<file path="config.mk">
export PLATFORM = ihp-sg13g2
export DESIGN_NAME = pc_sequencer
export DESIGN_NICKNAME = d
export VERILOG_FILES = /design/src/rtl/pc_pkg.sv /design/src/rtl/next_pc_calc.sv /design/src/rtl/pc_sequencer.sv
export SDC_FILE = /design/constraint.sdc
export NUM_CORES = 1
export LEC_CHECK = 0
export BUFFER_PORTS_ARGS = -buffer_cell sg13g2_buf_1
export CAP_MARGIN = 5
export CORE_MARGIN = 25
export CORE_UTILIZATION = 35
export CTS_BUF_LIST = sg13g2_buf_4 sg13g2_buf_8 sg13g2_buf_16
export DETAILED_ROUTE_END_ITERATION = 16
export SKIP_CTS_REPAIR_TIMING = 1
export SLEW_MARGIN = 5
export SYNTH_ARGS = -nofsm -noshare
export SYNTH_HDL_FRONTEND = slang
export SYNTH_SLANG_ARGS = --single-unit
</file>
<file path="constraint.sdc">
create_clock -name clk -period 10.6 [get_ports clk]
set_clock_uncertainty 0.2 [all_clocks]
set_input_delay 2.12 -clock clk [delete_from_list [all_inputs] [get_ports clk]]
set_output_delay 2.12 -clock clk [all_outputs]
set_load 0.01 [all_outputs]
</file>
<file path="src/rtl/pc_pkg.sv">
// Shared definitions for the program-counter sequencer: FSM state encoding,
// instruction word size and the default reset fetch address.
package pc_pkg;

  typedef enum logic [1:0] {
    ST_IDLE = 2'd0,
    ST_REQ  = 2'd1,
    ST_RESP = 2'd2,
    ST_OUT  = 2'd3
  } state_e;

  localparam int unsigned WORD_BYTES       = 4;
  localparam logic [31:0] RESET_PC_DEFAULT = 32'h0000_0000;

endpackage

</file>
<file path="src/rtl/next_pc_calc.sv">
// Next-PC selection: jump beats taken branch beats sequential. All arithmetic
// wraps modulo 2^32; the branch offset is a signed word count.
module next_pc_calc
  import pc_pkg::*;
(
  input  logic [31:0] instr_pc_i,
  input  logic        br_taken_i,
  input  logic [31:0] br_imm_i,
  input  logic        jmp_i,
  input  logic [31:0] jmp_target_i,
  output logic [31:0] next_pc_o,
  output logic        jmp_misaligned_o
);

  logic [31:0] seq_pc;
  logic [31:0] br_pc;

  // The shift discards the two MSBs of the word offset, so the add wraps cleanly.
  assign seq_pc = instr_pc_i + 32'(WORD_BYTES);
  assign br_pc  = seq_pc + (br_imm_i << 2);

  // Priority mux; a jump target is forced to word alignment and flagged if it was not.
  always_comb begin
    // NOTE: every output gets a default before any branch so no latch can be inferred.
    next_pc_o        = seq_pc;
    jmp_misaligned_o = 1'b0;
    if (jmp_i) begin
      next_pc_o        = {jmp_target_i[31:2], 2'b00};
      jmp_misaligned_o = |jmp_target_i[1:0];
    end else if (br_taken_i) begin
      next_pc_o = br_pc;
    end
  end

endmodule

</file>
<file path="src/rtl/pc_sequencer.sv">
// Program-counter sequencer: keeps one instruction fetch outstanding, presents the
// returned word to decode and advances the PC only when decode consumes it.
module pc_sequencer
  import pc_pkg::*;
#(
  parameter logic [31:0] RESET_PC = RESET_PC_DEFAULT
)(
  input  logic        clk,
  input  logic        rst_n,
  input  logic        stall,
  input  logic        br_taken,
  input  logic [31:0] br_imm,
  input  logic        jmp,
  input  logic [31:0] jmp_target,
  output logic        imem_req,
  output logic [31:0] imem_addr,
  input  logic        imem_ready,
  input  logic        imem_rvalid,
  input  logic [31:0] imem_rdata,
  output logic        instr_valid,
  output logic [31:0] instr,
  output logic [31:0] instr_pc,
  output logic        addr_err
);

  state_e      state_q, state_d;
  logic [31:0] pc_q, pc_d;
  logic [31:0] instr_q, instr_d;
  logic [31:0] instr_pc_q, instr_pc_d;
  logic        instr_valid_q, instr_valid_d;
  logic [31:0] next_pc;
  logic        jmp_misaligned;

  next_pc_calc u_next_pc_calc (
    .instr_pc_i       (instr_pc_q),
    .br_taken_i       (br_taken),
    .br_imm_i         (br_imm),
    .jmp_i            (jmp),
    .jmp_target_i     (jmp_target),
    .next_pc_o        (next_pc),
    .jmp_misaligned_o (jmp_misaligned)
  );

  // State register; reset drops any in-flight response by returning to IDLE.
  always_ff @(posedge clk or negedge rst_n) begin
    if (!rst_n) begin
      state_q <= ST_IDLE;
    end else begin
      // NOTE: sequential state uses non-blocking assignments so every flop samples pre-edge values.
      state_q <= state_d;
    end
  end

  // Datapath registers: fetch PC, captured instruction and its address.
  always_ff @(posedge clk or negedge rst_n) begin
    if (!rst_n) begin
      pc_q          <= RESET_PC;
      instr_q       <= '0;
      instr_pc_q    <= '0;
      instr_valid_q <= 1'b0;
    end else begin
      pc_q          <= pc_d;
      instr_q       <= instr_d;
      instr_pc_q    <= instr_pc_d;
      instr_valid_q <= instr_valid_d;
    end
  end

  // Next-state and output decode. Redirect inputs only matter on the consume cycle.
  always_comb begin
    state_d       = state_q;
    pc_d          = pc_q;
    instr_d       = instr_q;
    instr_pc_d    = instr_pc_q;
    instr_valid_d = instr_valid_q;
    imem_req      = 1'b0;
    imem_addr     = '0;
    addr_err      = 1'b0;
    case (state_q)
      ST_IDLE: state_d = ST_REQ;
      ST_REQ: begin
        imem_req  = 1'b1;
        imem_addr = pc_q;
        if (imem_ready) state_d = ST_RESP;
      end
      ST_RESP: begin
        if (imem_rvalid) begin
          instr_d       = imem_rdata;
          instr_pc_d    = pc_q;
          instr_valid_d = 1'b1;
          state_d       = ST_OUT;
        end
      end
      ST_OUT: begin
        if (!stall) begin
          instr_valid_d = 1'b0;
          pc_d          = next_pc;
          addr_err      = jmp_misaligned;
          state_d       = ST_REQ;
        end
      end
      default: state_d = ST_IDLE;
    endcase
  end

  assign instr_valid = instr_valid_q;
  assign instr       = instr_q;
  assign instr_pc    = instr_pc_q;

endmodule

</file>
==> flow_summary.toml, run 1 <==
[setup_path]
cp-start-kind = "primary input"
cp_num_buf_inv = 1
crit_top_cell = "o21ai_1"
cp_top_family = "compound AO/OA/AOI/OAI gates"
arrival_ps = 5470
path_cells = "buf_1 -> o21ai_1 -> a221oi_1 -> a21oi_1 -> a22oi_1 -> a21oi_1 -> nor4_1 -> a221oi_1 -> nand3b_1 -> nand4_1 -> nand4_1 -> o21ai_1 -> and3_1 -> a21oi_1 -> o21ai_1 -> mux2_1 -> xor2_1 -> o21ai_1 -> mux2_1"
slowest_delay_ps = 330
criticalPathCategory = "primary input to register"
crit_required_ps = 10580
end_kind = "register"
cp_max_fo = 7
critical_path.slowest_cell = "a221oi_1"

[die]
dieArea_um2 = 67200
core_um2 = 42520
taps = 0
pin_count = 202
die-width_um = 259.2
placementRows = 54
start_util_pct = 36.03
die_h_um = 259.2

[sta]
period_minus_slack_ps = 5496
rsz0062_at_grt = "no"
hold-worst-slack_ps = 91.58
hold_viol_final = 0
fmax_ghz = 0.1820
period_share_pct = 51.85
setup_viol_count_final = 0
slew_headroom_pct = 74.47
tightest_slew_ps = 640.1
drv_fanout = 1
report.final.slew_viol_count = 0
fin_tns_setup_ps = 0

[finish]
layout-drive-gt1-share_pct = 3.206
nets = 1402
final_cell_mix = "buf_1 (302), o21ai_1 (107), nand2_1 (104), dfrbpq_1 (99), a21oi_1 (88)"
utilization_pct = 39.89
final_common_cell = "buf_1"
antenna_cells = 0
instances_no_fill = 1310
area_delta_synth_final_pct = 10.69
fillerInstances = 2702

[detailed_routing]
via_count = 8273
wl_metal2_mm = 18.59
via_per_inst = 6.315
wl_per_cell_um = 29.19
wl_metal3_mm = 18.57
drc_errors = 0
dr.first_iter.drc_count = 479
wl_metal4_mm = 1.069
drt_wl_total_mm = 38.24
dr.pass1.iters = 4
ant_nets = 0

[global_route]
overflow = 0
grt_pass1_vias = 8448
antenna_found_initial = 0
grt_max_degree = 17
grt_pass1_wl_mm = 58.26
grt_usage_pct = 7.351

[cts]
clkSinkCount = 99
cts_root_buf = "buf_8"
numCtsBuffers = 17
cts_tree = "done"
ctsLongestPathBuffers = 2
clk_latency_ps = 300
clk_pin_slew_worst_paths_ps = 30
htree_levels = 4

[synthesis]
synth_warnings = 1
synth_nets = 1192
synthXorXnorAreaFrac_pct = 7.958
synth_seq_cells = 99
ys_top_cells_by_area = "dfrbpq_1 (32%), mux2_1 (7.8%), xnor2_1 (6.5%), o21ai_1 (6.3%), a21oi_1 (5.2%)"
syn_area_um2 = 15320
yosys.cell_types.count = 40
synth_top_area_share_pct = 31.65
yosysSeqAreaShare_pct = 31.65
syn_avg_cell_area_um2 = 14.07
synth-compound-area-share_pct = 16.40
synth_comb_area_leader = "simple AND/OR/NAND/NOR gates"
synth_simple_gate_area_share_pct = 25.47
netlist_instances = 1089
synth_mux_area_share_pct = 7.946
synth_top_area_cell = "dfrbpq_1"

[placed_design]
dp_hpwl_mm = 31.65
io_buffers = 199
place_congestion = 0.6038
placed_cells = 1280

[power]
leakagePower_nw = 1677
peakVddDrop_mv = 1.898
power_density_nw_per_um2 = 115.9

[run]
maxCapViolations = 0

[worst_hold_path]
min_path_type = "register to register"

[status]
status = "complete, but fails checks"
violations = "fanout limit"
[cell families (layout without fill, tap and decap cells)]
kind of cell           after synthesis  in the layout
AND/OR/NAND/NOR                    432            432
multiplexers                        67             67
XOR/XNOR                            84             84
AO/OA/AOI/OAI                      253            253
flip-flops                          99             99
buffers and inverters              154            375
[path summary, 6_finish.rpt]
check	start	endpoint	slack (ps)	depth (start not counted)
hold reg to reg	pc_q[6]$_DFFE_PN0P_	pc_q[6]$_DFFE_PN0P_	90	2
min in group asynchronous	rst_n	instr[25]$_DFFE_PN0P_	1920	1
hold / removal	pc_q[6]$_DFFE_PN0P_	pc_q[6]$_DFFE_PN0P_	90	2
setup / recovery	br_imm[0]	pc_q[30]$_DFFE_PN0P_	5100	19
setup reg to reg	instr_pc[6]$_DFFE_PN0P_	pc_q[30]$_DFFE_PN0P_	6310	18
max in group asynchronous	rst_n	instr_pc[23]$_DFFE_PN0P_	7220	5
[per-stage QoR]
stage                     setup slack, ps  total power [W]  cell area, um2
after global routing                 4802         0.002094           16960
after global placement               4930         0.001610           16140
after detailed placement             4844         0.001621           16140
after CTS                            5173         0.001979           16960
after floorplan                      5664         0.001411           15320
final                                5104         0.001966           16960
[registers in the layout (all words and copies together) (netlist names)]
signal / count
instr_valid: 1
state_q: 2
instr: 32
instr_pc: 32
pc_q: 32
[worst reg2reg max path: cells and delay by family (launching register included)]
kind            cells  stage delay [ps]
mux                 2              300
flops               1              280
simple gates        8             2190
xor+xnor            3              540
compound gates      5              670
[final cells by class]
class	count	area [um2]	share of cell area [%]
multi-input cells	836	8852	52.19
flip-flops and latches	99	4850	28.59
repair buffers	302	2192	12.92
clock buffers	17	749.3	4.418
inverters	43	246.8	1.455
clock inverters	13	70.76	0.4172
[routing by layer]
metal / GRT usage [%] / part of all wire [%] / vias to the layer above
Metal1: - / - / 4266
Metal2: 16.75 / 49 / 3809
Metal3: 12.90 / 49 / 196
Metal4: 0.09483 / 2.8 / 2
Metal5: 0 / 0.024 / -
[synthesized netlist by cell type (all sizes together)]
cell type,instances
a21o,12
a21oi,90
a221oi,23
a22oi,21
and2,51
and3,15
and4,9
buf,111
dfrbpq,99
inv,43
mux2,67
nand2,105
nand2b,7
nand3,35
nand3b,7
nand4,23
nor2,84
nor2b,11
nor3,32
nor4,24
o21ai,107
or2,20
or3,6
or4,3
xnor2,69
xor2,15
[power by group]
part           total [W]  switching [W]  internal (W)
clock           0.000349       0.000118      0.000230
combinational   0.000784       0.000450      0.000334
sequential      0.000833      0.0000973      0.000736
(Power assumes the default switching activity.)
==> run 2: changes to the inputs <==
==> constraint.sdc (replaced) <==
create_clock -name clk -period 5.5 [get_ports clk]
set_clock_uncertainty 0.2 [all_clocks]
set_input_delay 1.1 -clock clk [delete_from_list [all_inputs] [get_ports clk]]
set_output_delay 1.1 -clock clk [all_outputs]
set_load 0.01 [all_outputs]
==> run 2 against run 1 <==
Via count decreased by 0.13%. Total power increased by 93%. Critical endpoint unchanged. First-iteration DRC count increased by 13%. Largest power group unchanged. The run still ends with fanout limit unresolved. Sequential cell count unchanged. Register-to-register slack got worse by 4900 ps. Critical path depth unchanged. Sequential power increased by 93%. Die area unchanged. Cell count increased by 0.15%. Worst hold slack improved by 6.0 ps.
==> flow_summary.toml, run 2 (same netlist as run 1, synthesis figures left out) <==
[status]
status = "complete, but fails checks"
violations = "fanout limit"

[power]
leakagePower_nw = 1661
power_density_nw_per_um2 = 223.7
peakVddDrop_mv = 3.235

[setup_path]
criticalPathCategory = "primary input to register"
slowest_delay_ps = 330
r2r_cells = 19
arrival_ps = 4490
cp-start-kind = "primary input"
critical_path.slowest_cell = "a221oi_1"
timing.rr.end = "pc_q[30]$_DFFE_PN0P_"
cp_top_family = "compound AO/OA/AOI/OAI gates"
cp_num_buf_inv = 1
path_cells = "buf_1 -> o21ai_1 -> a221oi_1 -> a21oi_1 -> a22oi_1 -> a21oi_1 -> nor4_1 -> a221oi_1 -> nand3b_1 -> nand4_1 -> nand4_1 -> o21ai_1 -> and3_1 -> a21oi_1 -> o21ai_1 -> mux2_1 -> xor2_1 -> o21ai_1 -> mux2_1"
end_kind = "register"
rr_startpoint = "instr_pc[2]$_DFFE_PN0P_"
rrSetupSlack_ps = 1420
crit_required_ps = 5480
crit_top_cell = "o21ai_1"
cp_max_fo = 7

[sta]
period_share_pct = 81.95
period_minus_slack_ps = 4507
rsz0062_at_grt = "no"
tightest_slew_ps = 453.4
finalWorstSetupSlack_ps = 992.7
fmax_ghz = 0.2219
setup_viol_count_final = 0
fin_tns_setup_ps = 0
drv_fanout = 1
report.final.slew_viol_count = 0
slew_headroom_pct = 81.92
hold_viol_final = 0
hold-worst-slack_ps = 97.60

[placed_design]
place_congestion = 0.6023
pre_cts_ws_ps = 751.4
placed_cell_area_um2 = 16160
io_buffers = 199
dp_hpwl_mm = 31.60

[finish]
antenna_cells = 0
final_cell_mix = "buf_1 (304), o21ai_1 (107), nand2_1 (104), dfrbpq_1 (99), a21oi_1 (88)"
nets = 1404
layout-drive-gt1-share_pct = 3.201
postLayoutCellArea_um2 = 16980
final_common_cell = "buf_1"
area_delta_synth_final_pct = 10.79

[die]
dieArea_um2 = 67200
pin_count = 202
die_h_um = 259.2
die-width_um = 259.2
start_util_pct = 36.03
taps = 0
placementRows = 54
core_um2 = 42520

[worst_hold_path]
min_path_type = "register to register"
hold_end = "pc_q[6]$_DFFE_PN0P_"
hold_depth = 2
hp-start = "pc_q[6]$_DFFE_PN0P_"

[detailed_routing]
ant_nets = 0
wl_per_cell_um = 29.22
drc_errors = 0
via_count = 8262
drt_wl_total_mm = 38.33
dr.first_iter.drc_count = 542
via_per_inst = 6.297
dr.pass1.iters = 4

[cts]
cts_root_buf = "buf_8"
clkSinkCount = 99
numCtsBuffers = 17
ctsLongestPathBuffers = 2
clk_pin_slew_worst_paths_ps = 30
clk_latency_ps = 300
htree_levels = 4
cts_tree = "done"

[run]
maxCapViolations = 0

[global_route]
grt_max_degree = 17
grt_pass1_wl_mm = 58.23
antenna_found_initial = 0
grt_usage_pct = 7.397
grt_pass1_vias = 8436
overflow = 0
==> run 2: cell count changes in the layout (fill, tap and decap cells not counted), sizes merged <==
cell and delta:
buf +2
==> run 2: worst max-delay path by stage <==
stage / startpoint / endpoint / slack [ps] / depth (start not counted)
2_1_floorplan: br_imm[0] / pc_q[30]$_DFFE_PN0P_ / 1590 / 21
3_3_place_gp: br_imm[0] / pc_q[30]$_DFFE_PN0P_ / 840 / 19
3_5_place_dp: br_imm[0] / pc_q[30]$_DFFE_PN0P_ / 750 / 19
4_1_cts: br_imm[0] / pc_q[30]$_DFFE_PN0P_ / 1070 / 19
5_1_grt: br_imm[0] / pc_q[30]$_DFFE_PN0P_ / 720 / 19
6_report: br_imm[0] / pc_q[30]$_DFFE_PN0P_ / 990 / 19
==> run 2: area by class of cell <==
type                       instances  area, um2
multi-input combinational        836       8852
sequential                        99       4850
inverter                          43      246.8
clock inverter                    13      70.76
fill                            2770      25550
clock buffer                      17      749.3
timing repair buffer             304       2206
==> run 2: tightest hold or removal path, cell delays in order, from the launching register on <==
cell and delay [ps]:
dfrbpq_1 180, nand2_1 40, o21ai_1 40
==> run 2: metal layers <==
| layer | GRT usage (%) | routed length, um | up-vias |
|---|---|---|---|
| Metal1 | - | - | 4275 |
| Metal2 | 17.24 | 18560 | 3771 |
| Metal3 | 12.66 | 18400 | 214 |
| Metal4 | 0.07587 | 1318 | 2 |
| Metal5 | 0.04053 | 57 | - |
==> run 2: through the flow <==
step	cells	total power (W)	utilization, %
6_report	1312	0.003797	39.92
3_5_place_dp	1282	0.003124	37.99
2_1_floorplan	1089	0.002720	-
4_1_cts	1312	0.003820	39.92
3_3_place_gp	1282	0.003101	37.99
5_1_grt	1312	0.004037	39.92
==> run 2: where the power goes <==
| group | switching [W] | internal [W] |
|---|---|---|
| Combinational | 0.000861 | 0.000643 |
| Clock | 0.000236 | 0.000443 |
| Sequential | 0.000194 | 0.00142 |
==> run 3: changes to the inputs <==
==> constraint.sdc (replaced) <==
create_clock -name clk -period 4.3 [get_ports clk]
set_clock_uncertainty 0.2 [all_clocks]
set_input_delay 0.86 -clock clk [delete_from_list [all_inputs] [get_ports clk]]
set_output_delay 0.86 -clock clk [all_outputs]
set_load 0.01 [all_outputs]
==> run 3 against run 2 <==
The flow still finishes with violations (fanout limit). Global-route usage barely moved. Clock power is 27% higher. Worst hold slack hardly changed. Register-to-register slack lost 1000 ps. Sequential share of layout area decreased by 0.19 points. Critical endpoint unchanged.
==> flow_summary.toml, run 3 (same netlist as run 1, synthesis figures left out) <==
[status]
status = "complete, but fails checks"
violations = "fanout limit"

[detailed_routing]
via_count = 8364
ant_nets = 0
dr.first_iter.drc_count = 392
drc_errors = 0
via_per_inst = 6.303
dr.pass1.iters = 5
wl_per_cell_um = 29.16
drt_wl_total_mm = 38.69

[finish]
fillerInstances = 2771
final_cell_mix = "buf_1 (317), o21ai_1 (107), nand2_1 (104), dfrbpq_1 (99), a21oi_1 (88)"
nets = 1419
layout-drive-gt1-share_pct = 3.316
multi_input_area_um2 = 8852
seq_area_um2 = 4850
antenna_cells = 0
final_common_cell = "buf_1"
area_delta_synth_final_pct = 11.52

[cts]
clkSinkCount = 99
numCtsBuffers = 17
cts_root_buf = "buf_8"
clk_pin_slew_worst_paths_ps = 30
ctsLongestPathBuffers = 2
htree_levels = 4
clk_latency_ps = 310
cts_tree = "done"

[power]
power_density_nw_per_um2 = 284.9
leakagePower_nw = 1657
peakVddDrop_mv = 2.273
power_w = 0.004869

[setup_path]
arrival_ps = 3970
cp_max_fo = 7
cp_num_buf_inv = 2
path_cells = "buf_1 -> o21ai_1 -> a221oi_1 -> buf_1 -> nor2_1 -> nor3_1 -> a21oi_1 -> nor4_1 -> a221oi_1 -> nand3b_1 -> nand3_1 -> a221oi_1 -> o21ai_1 -> and3_1 -> a21oi_1 -> o21ai_1 -> mux2_1 -> xor2_1 -> o21ai_1 -> mux2_1"
crit_required_ps = 4280
critical_path.slowest_cell = "nor3_1"
crit_top_cell = "o21ai_1"
slowest_delay_ps = 310
end_kind = "register"
cp_top_family = "compound AO/OA/AOI/OAI gates"
criticalPathCategory = "primary input to register"
cp-start-kind = "primary input"

[global_route]
grt_pass1_vias = 8380
grt_usage_pct = 7.429
antenna_found_initial = 0
grt_pass1_wl_mm = 58.49
overflow = 0
grt_max_degree = 17

[sta]
drv_fanout = 1
hold_viol_final = 0
slew_headroom_pct = 76.32
period_share_pct = 92.65
setup_viol_count_final = 0
rsz0062_at_grt = "no"
fmax_ghz = 0.2510
fin_tns_setup_ps = 0
report.final.slew_viol_count = 0
period_minus_slack_ps = 3984
tightest_slew_ps = 593.8

[die]
die_h_um = 259.2
dieArea_um2 = 67200
die-width_um = 259.2
core_um2 = 42520
start_util_pct = 36.03
taps = 0
placementRows = 54
pin_count = 202

[placed_design]
place_congestion = 0.6036
io_buffers = 199
dp_hpwl_mm = 31.91

[worst_hold_path]
min_path_type = "register to register"

[run]
maxCapViolations = 0
-- run 3: final cells by class --
class                   count  share of cell area (%)
clock inverters            13                  0.4141
flip-flops and latches     99                   28.38
inverters                  43                   1.444
repair buffers            319                   13.57
multi-input cells         836                   51.81
clock buffers              17                   4.385
-- run 3: path summary, 6_finish.rpt --
path	start	end	slack, ps	cells after the start
max	br_imm[0]	pc_q[30]$_DFFE_PN0P_	320	20
min	pc_q[6]$_DFFE_PN0P_	pc_q[6]$_DFFE_PN0P_	100	2
max reg2reg	instr_pc[8]$_DFFE_PN0P_	pc_q[28]$_DFFE_PN0P_	410	19
min reg2reg	pc_q[6]$_DFFE_PN0P_	pc_q[6]$_DFFE_PN0P_	100	2
max in group asynchronous	rst_n	instr_pc[21]$_DFFE_PN0P_	2210	5
min in group asynchronous	rst_n	instr[31]$_DFFE_PN0P_	680	1
-- run 3: routing by layer --
layer	global-route usage (%)	share of wire [%]	routed length, um
Metal2	17.37	48	18640
Metal3	12.77	49	18780
Metal4	0	3.2	1226
Metal5	0	0.11	43
-- run 3: per-stage QoR --
| stage | std cells | setup WS (ps) | util (%) | area, um2 | hold WS (ps) |
|---|---|---|---|---|---|
| floorplan | 1089 | 634.2 | - | 15320 | 70.81 |
| global placement | 1297 | 191.7 | 38.26 | 16270 | 83.64 |
| detailed placement | 1297 | 98.33 | 38.26 | 16270 | 89.55 |
| CTS | 1327 | 397.1 | 40.19 | 17090 | 98.39 |
| global route | 1327 | 73.88 | 40.19 | 17090 | 110.6 |
| finish | 1327 | 316.2 | 40.19 | 17090 | 97.83 |
-- run 3: worst reg2reg max path, delay by kind of cell, from the launching register on --
family	cells	stage delay, ps
buf+inv	1	160
compound gates	10	1590
flops	1	210
xor+xnor	1	150
simple gates	7	1480
-- run 3: report_power, final --
part           switching, W  internal, W  total [W]
Clock              0.000300     0.000567   0.000868
Sequential         0.000246      0.00181    0.00206
Combinational       0.00111     0.000832    0.00194
Total               0.00165      0.00321    0.00487
